[config.mk]
export PLATFORM = ihp-sg13g2
export DESIGN_NAME = noc_credit_rx_port_flat
export DESIGN_NICKNAME = d
export VERILOG_FILES = /design/src/rtl/noc_credit_rx_port_if.sv /design/src/rtl/noc_credit_rx_port.sv /design/src/flat_wrapper.sv
export SDC_FILE = /design/constraint.sdc
export NUM_CORES = 1
export LEC_CHECK = 0
export BUFFER_PORTS_ARGS = -buffer_cell sg13g2_buf_2
export CORE_MARGIN = 35
export CORE_UTILIZATION = 62
export DETAILED_ROUTE_END_ITERATION = 8
export GPL_ROUTABILITY_DRIVEN = 0
export PLACE_DENSITY_LB_ADDON = 0.15
export SETUP_SLACK_MARGIN = 0.15
export SLEW_MARGIN = 20
export SYNTH_ARGS = -nofsm -noshare
export SYNTH_HDL_FRONTEND = slang
export SYNTH_SLANG_ARGS = --single-unit
[constraint.sdc]
create_clock -name clk -period 2.9 [get_ports clk]
set_input_delay 0.145 -clock clk [delete_from_list [all_inputs] [get_ports clk]]
set_output_delay 0.145 -clock clk [all_outputs]
set_load 0.05 [all_outputs]
[src/rtl/noc_credit_rx_port_if.sv]
// Credit-link receive port signals: upstream flit/credit pair, downstream valid/ready, status.
// The slave modport is the receiving port itself; master is whoever drives and observes it.
interface noc_credit_rx_port_if #(
    parameter int FLIT_W = 20,
    parameter int PTR_W  = 2
);
    logic [FLIT_W-1:0] datain;
    logic              in_valid;
    logic              co;
    logic [FLIT_W-1:0] dataout;
    logic              out_valid;
    logic              out_ready;
    logic [PTR_W:0]    occupancy;
    logic              ovf;
    logic              proto_err;

    modport slave (
        input  datain, in_valid, out_ready,
        output co, dataout, out_valid, occupancy, ovf, proto_err
    );

    modport master (
        output datain, in_valid, out_ready,
        input  co, dataout, out_valid, occupancy, ovf, proto_err
    );
endinterface

[src/rtl/noc_credit_rx_port.sv]
// Credit-based flit receive port: FWFT FIFO, one credit pulse per drained flit, overflow flag.
// Define PKT_CHECK_EN to add the packet-framing checker that drives proto_err.
//
// state  | meaning
// IDLE   | between packets; expects HEAD or SINGLE
// IN_PKT | inside a packet; expects BODY or TAIL
module noc_credit_rx_port #(
    parameter int FLIT_W = 20,
    parameter int DEPTH  = 4,
    parameter int PTR_W  = 2
) (
    input  logic                 clk,
    input  logic                 RST,
    noc_credit_rx_port_if.slave  link
);
    localparam logic [PTR_W:0]   FULL_CNT = (PTR_W+1)'(DEPTH);
    localparam logic [PTR_W:0]   CNT_ONE  = (PTR_W+1)'(1);
    localparam logic [PTR_W-1:0] PTR_ONE  = PTR_W'(1);

    logic [FLIT_W-1:0] mem [DEPTH];
    logic [PTR_W-1:0]  rd_ptr;
    logic [PTR_W-1:0]  wr_ptr;
    logic [PTR_W:0]    count;
    logic              co_q;
    logic              ovf_q;
    logic              empty;
    logic              full;
    logic              push;
    logic              pop;
    logic              drop;

    assign empty = (count == '0);
    assign full  = (count == FULL_CNT);
    assign pop   = !empty && link.out_ready;
    // A full FIFO still accepts when the head leaves in the same cycle.
    assign push  = link.in_valid && (!full || pop);
    assign drop  = link.in_valid && full && !pop;

    always_ff @(posedge clk) begin
        if (RST) begin
            rd_ptr <= '0;
            wr_ptr <= '0;
            count  <= '0;
            co_q   <= 1'b0;
            ovf_q  <= 1'b0;
        end else begin
            if (push) wr_ptr <= wr_ptr + PTR_ONE;
            if (pop)  rd_ptr <= rd_ptr + PTR_ONE;
            if (push && !pop)
                count <= count + CNT_ONE;
            else if (pop && !push)
                count <= count - CNT_ONE;
            co_q <= pop;
            if (drop) ovf_q <= 1'b1;
        end
    end

    always_ff @(posedge clk) begin
        if (push) mem[wr_ptr] <= link.datain;
    end

    assign link.dataout   = empty ? '0 : mem[rd_ptr];
    assign link.out_valid = !empty;
    assign link.occupancy = count;
    assign link.co        = co_q;
    assign link.ovf       = ovf_q;

`ifdef PKT_CHECK_EN
    typedef enum logic {
        IDLE   = 1'b0,
        IN_PKT = 1'b1
    } pkt_state_t;

    localparam logic [1:0] T_BODY   = 2'b00;
    localparam logic [1:0] T_TAIL   = 2'b01;
    localparam logic [1:0] T_HEAD   = 2'b10;
    localparam logic [1:0] T_SINGLE = 2'b11;

    pkt_state_t state_q;
    pkt_state_t state_d;
    logic       err_d;
    logic       err_q;
    logic [1:0] ftype;

    assign ftype = link.datain[FLIT_W-1:FLIT_W-2];

    always_ff @(posedge clk) begin
        if (RST) begin
            state_q <= IDLE;
            err_q   <= 1'b0;
        end else begin
            state_q <= state_d;
            if (err_d) err_q <= 1'b1;
        end
    end

    // Only flits that actually enter the FIFO advance the framing check.
    always_comb begin
        state_d = state_q;
        err_d   = 1'b0;
        if (push) begin
            case (state_q)
                IDLE: begin
                    case (ftype)
                        T_HEAD:   state_d = IN_PKT;
                        T_SINGLE: state_d = IDLE;
                        default:  err_d   = 1'b1;
                    endcase
                end
                IN_PKT: begin
                    case (ftype)
                        T_BODY: state_d = IN_PKT;
                        T_TAIL: state_d = IDLE;
                        T_HEAD: begin
                            err_d   = 1'b1;
                            state_d = IN_PKT;
                        end
                        default: begin
                            err_d   = 1'b1;
                            state_d = IDLE;
                        end
                    endcase
                end
                default: state_d = IDLE;
            endcase
        end
    end

    assign link.proto_err = err_q;
`else
    assign link.proto_err = 1'b0;
`endif
endmodule

[src/flat_wrapper.sv]
// flat-port wrapper written by rule: the top's interface ports become plain ports
module noc_credit_rx_port_flat 
#(
    parameter int FLIT_W = 20,
    parameter int DEPTH  = 4,
    parameter int PTR_W  = 2
)
  (clk, RST, link_datain, link_in_valid, link_out_ready, link_co, link_dataout, link_out_valid, link_occupancy, link_ovf, link_proto_err);
  noc_credit_rx_port_if #(.FLIT_W(FLIT_W), .PTR_W(PTR_W)) link_i ();
  input  logic clk;
  input  logic RST;
  input wire logic [$bits(link_i.datain)-1:0] link_datain;
  input wire logic [$bits(link_i.in_valid)-1:0] link_in_valid;
  input wire logic [$bits(link_i.out_ready)-1:0] link_out_ready;
  output wire logic [$bits(link_i.co)-1:0] link_co;
  output wire logic [$bits(link_i.dataout)-1:0] link_dataout;
  output wire logic [$bits(link_i.out_valid)-1:0] link_out_valid;
  output wire logic [$bits(link_i.occupancy)-1:0] link_occupancy;
  output wire logic [$bits(link_i.ovf)-1:0] link_ovf;
  output wire logic [$bits(link_i.proto_err)-1:0] link_proto_err;
  assign link_i.datain = link_datain;
  assign link_i.in_valid = link_in_valid;
  assign link_i.out_ready = link_out_ready;
  assign link_co = link_i.co;
  assign link_dataout = link_i.dataout;
  assign link_out_valid = link_i.out_valid;
  assign link_occupancy = link_i.occupancy;
  assign link_ovf = link_i.ovf;
  assign link_proto_err = link_i.proto_err;
  noc_credit_rx_port #(.FLIT_W(FLIT_W), .DEPTH(DEPTH), .PTR_W(PTR_W)) u_core (.clk(clk), .RST(RST), .link(link_i));
endmodule
==> reports/qor.txt, run 1 <==
======================================================================================================
Nets                                                                                               467
Max Slew Vio Count                                                                                   0
Type of the worst setup path                                                                reg -> out
Switching power                                                                                 636 µW
Synth-to-Final Area Change                                                                       18.7%
Worst hold-check path type                                                                   in -> reg
Post-synthesis sequential element count                                                             91
Setup crit start kind                                                                             flop
Main synth FF type                                                                        sg13g2_dfrbpq_1
Share of final-layout standard cells stronger than drive strength 1                              0.166
Clock root buffer master                                                                  sg13g2_buf_4
Sequential share of the synthesized area                                                         0.583
Antenna viol nets, final                                                                             0
Post-route minimum period                                                                      1770 ps
Internal power summed over all cells                                                           2.90 mW
Post-CTS Resized                                                                                     0
Final Setup Violations                                                                               0
Post-synth top area cell                                                                  sg13g2_dfrbpq_1
Proportion of power drawn by combinational gates                                                 0.141
Post-synthesis cell type count                                                                      30
Largest net degree at the start of global routing                                                   17
Transition time at the pin with the least slew margin                                           395 ps
Sequential cell fraction of total power                                                          0.653
Final worst-path cycle share                                                                     0.610
Mean instance size in the synthesized netlist                                                 27.3 µm²
Standard cell with the maximum stage delay on the critical path                           sg13g2_buf_1
Cell types with the highest counts after synthesis                                        91 x sg13g2_dfrbpq_1, 80 x sg13g2_mux2_1, 21 x sg13g2_and2_1
Clock tree from TritonCTS                                                                        built
Total routing usage reported by global routing                                                  0.0531
Die Span Y                                                                                      181 µm
Core Box Area                                                                                11700 µm²
Number of max-fanout violations in the final report                                                  1
Reg2reg setup slack                                                                            1330 ps
Leak Pwr                                                                                        229 nW
CP peak stage delay                                                                             380 ps
Half-perimeter wire length after detailed placement                                            9910 µm
Per-cell via count in the routed design                                                           5.67
Clock share of power                                                                             0.206
Maximum Capacitance Violations                                                                       0
Number of instances in the synthesized netlist                                                     280
Worst clock skew                                                                               2.92 ps
Main area contributors after synthesis                                                    sg13g2_dfrbpq_1 58%, sg13g2_mux2_1 19%, sg13g2_mux4_1 10%
Worst Path Max Fanout                                                                                7
Fraction of synthesized cell area taken by the top area cell type                                0.583
CP Data Required Time                                                                          2760 ps
Leading cell type by number of instances after synthesis                                  sg13g2_dfrbpq_1
Status                                                                                    finished with violations
Switching part of the total                                                                      0.180
Total of buffers placed on input and output ports                                                   49
Vias                                                                                              2528
Global route total overflow                                                                          0
Violated checks                                                                           max-fanout violations
Number of DRC violations after detailed routing                                                      0
Nature of the critical path endpoint                                                        output pin
Max IR drop VDD                                                                                5.08 mV
Count of inserted tapcells                                                                           0
Clock latency of the later-clocked register in the worst-skew pair                              340 ps
Setup_tns                                                                                         0 ps
Worst slew margin relative to its limit                                                          0.842
Starting DRT DRC Count                                                                              93
Clock transition at the register clock pins on the worst setup and hold paths after CTS          40 ps
Routed wire length                                                                            12800 µm
Setup repair after global routing missed its margin                                                 no
Starting utilization of the core area                                                            0.652
Number of global-route vias before repair                                                         2757
Clock net sink count                                                                                91
Sum of internal, switching and leakage power                                                   3.54 mW
Setup slack after placement                                                                    1320 ps
PwrDens                                                                                     390 nW/µm²
Count of endpoints failing hold in the final timing report                                           0
Buffer depth of the longest clock path                                                               2
Pre-antenna DRT Iters                                                                                4
Per-cell routed wire length                                                                    28.7 µm
Antenna violations before repair                                                                     0
Max H-tree Level                                                                                     4
Setup bufs post-CTS                                                                                  0
Chip Width                                                                                      181 µm
Die footprint                                                                                32800 µm²
Clock buffer count from CTS                                                                         17
Worst-path cell chain                                                                     buf_1 -> mux4_1 -> and2_1 -> buf_2
Ports                                                                                               51
Diodes inserted                                                                                      0
Number of warnings printed during yosys synthesis                                                    1
First-pass GRT wire length                                                                    19600 µm
Count of standard-cell rows                                                                         28
Maximum clock frequency                                                                        565 MHz
Worst path arrival time                                                                        1620 ps
Cell area after technology mapping                                                            7650 µm²
Final worst-path setup slack                                                                   1130 ps
======================================================================================================
==> through the flow <==
step | cells | area, µm² | hold WS, ps | utilization
after floorplan | 370 | 8300 | 248 | -
after global placement | 421 | 8610 | 276 | 0.733
after detailed placement | 421 | 8610 | 293 | 0.733
after CTS | 444 | 9040 | 6.77 | 0.771
after global routing | 446 | 9080 | 0.826 | 0.773
final | 446 | 9080 | 24.1 | 0.773
==> worst max-delay path: cells and delay by family, from the launching register on <==
kind / cells / cell delay, ps
DFF: 1 / 360
muxes: 1 / 330
and+or+nand+nor: 1 / 80
buffers and inverters: 2 / 510
==> power by group through the flow <==
stage	combinational, mW	sequential, mW	clock [mW]
finish	0.497	2.31	0.728
global route	0.539	2.34	0.781
CTS	0.502	2.31	0.740
detailed placement	0.495	2.33	0
global placement	0.484	2.32	0
floorplan	0.414	2.28	0
==> cell type report <==
cell class,instances,area (µm²)
sequential,91,4460
multi-input combinational,165,2870
fill,461,2660
tie,92,668
timing repair buffer,74,653
clock buffer,17,392
clock inverter,5,27.2
inverter,2,10.9
==> cells in the final DEF, fill, tap and decap left out, types with 3 or more instances in the layout <==
cell type | netlist | final
sg13g2_buf_2 | 3 | 49
sg13g2_buf_8 | 9 | 16
sg13g2_mux4_1 | 20 | 20
sg13g2_a21oi_1 | 5 | 5
sg13g2_tiehi | 1 | 91
sg13g2_nor2b_1 | 3 | 3
sg13g2_o21ai_1 | 3 | 3
sg13g2_inv_1 | 2 | 7
sg13g2_mux2_1 | 80 | 80
sg13g2_nor2_1 | 8 | 8
sg13g2_xor2_1 | 3 | 3
sg13g2_buf_1 | 8 | 22
sg13g2_and2_1 | 21 | 21
sg13g2_dlygate4sd3_1 | 0 | 3
sg13g2_dfrbpq_1 | 91 | 91
==> state kept, by name, indices dropped and copies added (netlist names), named ones only <==
name and flops:
u_core.link.co 1, u_core.link.occupancy 3, u_core.link.ovf 1, u_core.mem 80
u_core.rd_ptr 2, u_core.wr_ptr 2
==> metal layers <==
layer   wire [µm]  global-route usage  share of wire  up-vias
Metal5          0                   0              0        -
Metal4        170                   0          0.013        0
Metal3       5560              0.0838           0.43       28
Metal2       7060               0.133           0.55     1160
Metal1          -                   -              -     1340
==> logic make-up (layout without fill, tap and decap cells) <==
logic type	after synthesis	count (layout)	share of synthesized area
AOI/OAI and AO/OA	9	9	0.0114
and+or+nand+nor	51	51	0.0645
xor gates and xnor gates	5	5	0.00949
buffers and inverters	22	98	0.0403
DFF	91	91	0.583
muxes	100	100	0.289
other	2	92	0.00190
==> repair_timing <==
item                       in CTS  in global routing
hold buffers                    1                  2
hold endpoints to repair        5                  2
setup endpoints to repair       0                  0
==> final timing paths <==
path                             from                 to  cells past startpoint
max                              flop    link_dataout[4]                      4
min                   link_datain[18]  u_core.mem[3][18]                      2
max reg2reg  u_core.link.occupancy[0]   u_core.mem[0][5]                      5
min reg2reg           u_core.link.ovf    u_core.link.ovf                      2
No activity file was read; power rests on OpenSTA's default activity.
==> run 2, diff against run 1 <==
CORE_UTILIZATION = 58   (was 62)
clock period = 1.8 ns   (was 2.9 ns; I/O delays follow)
==> reports/qor.txt, run 2 (synthesis results as in run 1) <==
======================================================================================================
Max reg flops                                                                                       80   unchanged
Core Box Area                                                                                12600 µm²   +7.2%
Utilization after layout                                                                         0.749   -0.0245
Reg2reg setup slack                                                                             440 ps   -890 ps
Number of max-fanout violations in the final report                                                  1   unchanged
Number of DRC violations after detailed routing                                                      0   unchanged
Clock transition at the register clock pins on the worst setup and hold paths after CTS          30 ps   about the same
Worst slew margin relative to its limit                                                          0.836   -0.00684
Worst clock skew                                                                               3.31 ps   +0.393 ps
Metal2 layer usage reported by global route                                                      0.131   -0.00229
Per-cell via count in the routed design                                                           5.44   -4.1%
Number of global-route vias before repair                                                         2870   +4.1%
Routed length on Metal3                                                                        5420 µm   -2.5%
Share of final-layout standard cells stronger than drive strength 1                              0.175   +0.00865
Area of the multi-input gates                                                                 2870 µm²   unchanged
Total of buffers placed on input and output ports                                                   49   unchanged
PwrDens                                                                                     607 nW/µm²   +56%
Count of inserted tapcells                                                                           0   unchanged
Pre-antenna DRT Iters                                                                                4   unchanged
Maximum clock frequency                                                                        672 MHz
Most common cell after layout, fill and taps aside                                        sg13g2_tiehi
Ports                                                                                               51   unchanged
Vias                                                                                              2522   -0.24%
CP Data Required Time                                                                          1710 ps   -1050 ps
Setup slack after placement                                                                     428 ps   -896 ps
Clock root buffer master                                                                  sg13g2_buf_4
First-pass GRT wire length                                                                    19500 µm   -0.69%
Antenna violations before repair                                                                     0   unchanged
Clock net sink count                                                                                91   unchanged
Final worst-path cycle share                                                                     0.826
Status                                                                                    finished with violations
Max H-tree Level                                                                                     4   unchanged
Filler-free cell count of the finished design                                                      464   +4.0%
Maximum Capacitance Violations                                                                       0   unchanged
Post-place instance area                                                                      8630 µm²   +0.32%
Worst hold-check path type                                                                   in -> reg
Clock tree from TritonCTS                                                                        built
Area taken by flip-flops and latches                                                          4460 µm²   about the same
Start of the worst register-to-register path                                              u_core.link.occupancy[0]
Clock latency of the later-clocked register in the worst-skew pair                              330 ps   about the same
Detailed-routing wirelength on Metal2                                                          7110 µm   +0.68%
Nets                                                                                               485   +3.9%
Synth-to-Final Area Change                                                                       23.1%
Standard cell with the maximum stage delay on the critical path                           sg13g2_dfrbpq_1
Antenna viol nets, final                                                                             0   unchanged
Worst path arrival time                                                                        1400 ps   -220 ps
Final worst-path setup slack                                                                    313 ps   -818 ps
Metal4 Resource Use GR                                                                               0   unchanged
Diodes inserted                                                                                      0   unchanged
Setup repair after global routing missed its margin                                                 no
Total routing usage reported by global routing                                                  0.0514   -0.00167
Biggest register                                                                            u_core.mem
Largest net degree at the start of global routing                                                   17   unchanged
Worst-path cell chain                                                                     buf_1 -> or3_2 -> buf_2 -> buf_1 -> and2_1 -> buf_2
Post-route minimum period                                                                      1490 ps
Starting utilization of the core area                                                            0.608   -0.0435
Transition time at the pin with the least slew margin                                           412 ps   +17.2 ps
Final Setup Violations                                                                               0   unchanged
Clock buffer count from CTS                                                                         17   unchanged
Starting DRT DRC Count                                                                             112   +20%
DP Cell Count                                                                                      420   -0.24%
Hold-critical path endpoint                                                               u_core.wr_ptr[0]
Max IR drop VDD                                                                                9.77 mV   +92%
Finished Cell Area                                                                            9420 µm²   +3.8%
Hold Path Cell Cnt                                                                                   4   +2
Number of fill cells in the layout                                                                 517   +12%
Worst Path Max Fanout                                                                                8   +1
Commonest cells after routing, fill and taps aside                                        91 x sg13g2_tiehi, 90 x sg13g2_dfrbpq_1, 80 x sg13g2_mux2_1
Count of endpoints failing hold in the final timing report                                           0   unchanged
Max Slew Vio Count                                                                                   0   unchanged
Leak Pwr                                                                                        264 nW   +15%
Die footprint                                                                                34200 µm²   +4.2%
CP peak stage delay                                                                             180 ps   -200 ps
Nature of the critical path endpoint                                                        output pin
Metal3 Resource Use GR                                                                          0.0797   -0.00406
Per-cell routed wire length                                                                    27.3 µm   -4.8%
Half-perimeter wire length after detailed placement                                            9590 µm   -3.2%
Violated checks                                                                           max-fanout violations
Sum of internal, switching and leakage power                                                   5.71 mW   +62%
Logic depth of the worst register-to-register path                                                   5   unchanged
Critical register-to-register path endpoint                                               u_core.mem[0][11]
Type of the worst setup path                                                                reg -> out
Cell class contributing the biggest share of worst-path delay                             buffers and inverters
Die Span Y                                                                                      185 µm   +2.1%
Setup crit start kind                                                                             flop
Setup_tns                                                                                         0 ps   unchanged
Buf+Inv Stages, Crit Path                                                                            4   +2
Buffer depth of the longest clock path                                                               2   unchanged
Hold_ws                                                                                        81.4 ps   +57.3 ps
Chip Width                                                                                      185 µm   +2.1%
Routed wire length                                                                            12700 µm   -0.95%
Busiest grt layer                                                                               Metal2
Global route total overflow                                                                          0   unchanged
Count of standard-cell rows                                                                         29   +3.6%
Worst Hold Launch                                                                         link_in_valid
Detailed-routed wire length on Metal4                                                           139 µm   -18%
======================================================================================================
run 2: cell count changes in the layout (fill, tap and decap cells not counted):
cell / delta
sg13g2_dlygate4sd3_1: +19
sg13g2_dfrbpq_2: +1
sg13g2_dfrbpq_1: -1
sg13g2_buf_2: +3
sg13g2_buf_1: -7
sg13g2_buf_8: +1
sg13g2_buf_4: +2
run 2: where the power goes:
group	internal (mW)	switching (mW)
Combinational	0.508	0.322
Sequential	3.51	0.206
Clock	0.678	0.488
Total	4.70	1.02
run 2: cell type report:
cell class	count	area share
multi-input combinational	165	0.304
inverter	2	0.00116
tie	92	0.0709
timing repair buffer	92	0.105
clock buffer	17	0.0416
clock inverter	5	0.00289
sequential	91	0.474
run 2: what timing repair did:
action | 4_1_cts | 5_1_grt
pin swaps | 0 | 0
hold buffers | 22 | 0
gates resized for setup | 1 | 1
hold endpoints to repair | 85 | 0
endpoints found under the setup margin | 2 | 6
setup buffers | 0 | 0
run 2: worst min-delay path, delay by kind of cell:
| family | cells | cell delay, ps |
|---|---|---|
| AO/OA/AOI/OAI | 1 | 90 |
| XOR/XNOR | 1 | 90 |
| buffers and inverters | 1 | 70 |
| AND/OR/NAND/NOR | 1 | 30 |
run 2: worst max-delay path by stage:
stage                                  start                end  slack [ps]  cells past startpoint
CTS                 u_core.link.occupancy[1]    link_dataout[1]         200                      6
finish              u_core.link.occupancy[1]   link_dataout[19]         310                      6
detailed placement  u_core.link.occupancy[0]   u_core.mem[0][9]         430                      5
floorplan           u_core.link.occupancy[2]   link_dataout[10]         510                      4
global placement    u_core.link.occupancy[0]  u_core.mem[2][19]         440                      5
global route        u_core.link.occupancy[1]    link_dataout[5]         150                      6
run 2: layer usage:
metal / part of all wire / vias up
Metal5: 0 / -
Metal4: 0.011 / 0
Metal3: 0.43 / 22
Metal2: 0.56 / 1121
Metal1: - / 1379
==> run 3, diff against run 2 <==
CORE_UTILIZATION = 52   (was 58)
clock period = 1.3 ns   (was 1.8 ns; I/O delays follow)
==> reports/qor.txt, run 3 (synthesis results as in run 1) <==
======================================================================================================
Status                                                                                    finished with violations
Violated checks                                                                           max-fanout violations
Type of the worst setup path                                                                reg -> out
Worst slew margin relative to its limit                                                          0.924   +0.0888
Worst Path Max Fanout                                                                                4   -4
Pre-antenna DRT Iters                                                                                4   unchanged
Nets                                                                                               505   +4.1%
Routed length on Metal3                                                                        5550 µm   +2.4%
Setup repair after global routing missed its margin                                                yes
Start of the worst register-to-register path                                              u_core.link.occupancy[2]
Diodes inserted                                                                                      0   unchanged
Clock net sink count                                                                                91   unchanged
Setup_tns                                                                                         0 ps   unchanged
Per-cell via count in the routed design                                                           5.16   -5.0%
Detailed-routed wire length on Metal4                                                            69 µm   -50%
Die Span Y                                                                                      191 µm   +3.5%
Count of inserted tapcells                                                                           0   unchanged
Number of fill cells in the layout                                                                 584   +13%
Buffer depth of the longest clock path                                                               2   unchanged
Number of DRC violations after detailed routing                                                      0   unchanged
Cell class contributing the biggest share of worst-path delay                             buffers and inverters
Ports                                                                                               51   unchanged
Max IR drop VDD                                                                                11.6 mV   +19%
Die footprint                                                                                36600 µm²   +7.1%
Final worst-path setup slack                                                                   72.3 ps   -241 ps
Maximum clock frequency                                                                        815 MHz
Post-route minimum period                                                                      1230 ps
Count of standard-cell rows                                                                         31   +6.9%
CP Data Required Time                                                                          1240 ps   -470 ps
Most Frequent Cell on Critical Path                                                       sg13g2_buf_8
PwrDens                                                                                     802 nW/µm²   +32%
Largest net degree at the start of global routing                                                   17   unchanged
Setup crit start kind                                                                             flop
Biggest register                                                                            u_core.mem
Final worst-path cycle share                                                                     0.944
Sum of internal, switching and leakage power                                                   8.23 mW   +44%
Chip Width                                                                                      191 µm   +3.5%
Nature of the critical path endpoint                                                        output pin
Setup slack after placement                                                                     127 ps   -301 ps
Total routing usage reported by global routing                                                  0.0494   -0.00196
Standard cell with the maximum stage delay on the critical path                           sg13g2_or3_2
Worst clock skew                                                                               5.06 ps   +1.74 ps
Clock latency of the later-clocked register in the worst-skew pair                              330 ps   about the same
Maximum Capacitance Violations                                                                       0   unchanged
Number of max-fanout violations in the final report                                                  1   unchanged
Antenna viol nets, final                                                                             0   unchanged
Vias                                                                                              2551   +1.1%
Worst path arrival time                                                                        1160 ps   -240 ps
Max H-tree Level                                                                                     4   unchanged
Core Box Area                                                                                14200 µm²   +13%
Antenna violations before repair                                                                     0   unchanged
Worst Hold Launch                                                                         link_out_ready
Count of endpoints failing hold in the final timing report                                           0   unchanged
Worst hold-check path type                                                                   in -> reg
Max Slew Vio Count                                                                                   0   unchanged
Share of final-layout standard cells stronger than drive strength 1                              0.243   +0.0683
Starting DRT DRC Count                                                                              80   -29%
Clock transition at the register clock pins on the worst setup and hold paths after CTS          40 ps   about the same
Per-cell routed wire length                                                                    26.6 µm   -2.4%
Worst setup path startpoint                                                               u_core.link.occupancy[2]
Synth-to-Final Area Change                                                                       34.3%
CP peak stage delay                                                                             200 ps   +20 ps
First-pass GRT wire length                                                                    20300 µm   +4.3%
Commonest cells after routing, fill and taps aside                                        91 x sg13g2_tiehi, 86 x sg13g2_dfrbpq_1, 80 x sg13g2_mux2_1
Clock tree from TritonCTS                                                                        built
Transition time at the pin with the least slew margin                                           190 ps   -223 ps
Clock root buffer master                                                                  sg13g2_buf_4
Leak Pwr                                                                                        338 nW   +28%
Number of global-route vias before repair                                                         2927   +2.0%
Detailed-routing wirelength on Metal2                                                          7540 µm   +6.0%
Total of buffers placed on input and output ports                                                   49   unchanged
Max reg flops                                                                                       80   unchanged
Utilization after layout                                                                         0.724   -0.0244
Starting utilization of the core area                                                            0.540   -0.0686
Routed wire length                                                                            13200 µm   +3.9%
Final Setup Violations                                                                               0   unchanged
Clock buffer count from CTS                                                                         17   unchanged
Buf+Inv Stages, Crit Path                                                                            4   unchanged
Global route total overflow                                                                          0   unchanged
Half-perimeter wire length after detailed placement                                            9700 µm   +1.2%
Worst-path cell chain                                                                     buf_8 -> or3_2 -> buf_8 -> buf_8 -> and2_2 -> buf_8
Most common cell after layout, fill and taps aside                                        sg13g2_tiehi
======================================================================================================
==> run 3: layout make-up <==
cell class	instances	area, µm²	share of cell area
flip-flops and latches	91	4470	0.435
inverters	2	10.9	0.00106
clock buffers	27	464	0.0452
clock inverters	5	27.2	0.00265
multi-input cells	165	2890	0.282
tie cells	92	668	0.0650
repair buffers	112	1740	0.169
==> run 3: repair_timing <==
| item | in CTS | in global routing |
|---|---|---|
| gates resized for setup | 66 | 17 |
| setup endpoints to repair | 69 | 64 |
| hold buffers | 22 | 0 |
| pin swaps | 7 | 3 |
| hold endpoints to repair | 85 | 0 |
| setup buffers | 9 | 7 |
==> run 3: path summary, 6_finish.rpt <==
path	to	slack, ps	depth (start not counted)
worst max-delay path	link_dataout[9]	70	6
worst min-delay path	u_core.rd_ptr[1]	50	4
worst max register to register	u_core.mem[2][12]	210	8
worst min register to register	u_core.link.ovf	290	2
==> run 3: tightest hold or removal path: stages <==
cell and delay, ps:
sg13g2_buf_2 90, sg13g2_nand3_1 60, sg13g2_xor2_1 80, sg13g2_nor2_1 50
==> run 3: where the power goes <==
part / internal [mW] / switching [mW]
Sequential: 4.86 / 0.275
Combinational: 0.873 / 0.470
Clock: 1.03 / 0.729
==> run 3: metal layers <==
metal | track usage | vias up | share of wire
Metal5 | 0 | - | 0
Metal4 | 0 | 2 | 0.0052
Metal3 | 0.0769 | 14 | 0.42
Metal2 | 0.126 | 1110 | 0.57
Metal1 | - | 1425 | -
==> run 3: metrics by stage <==
| step | area [µm²] | std cells | hold slack (ps) |
|---|---|---|---|
| 2_1_floorplan | 8320 | 370 | 168 |
| 3_3_place_gp | 8710 | 424 | 207 |
| 3_5_place_dp | 8710 | 424 | 208 |
| 4_1_cts | 10100 | 487 | 30.8 |
| 5_1_grt | 10300 | 494 | 53.3 |
| 6_report | 10300 | 494 | 48.3 |
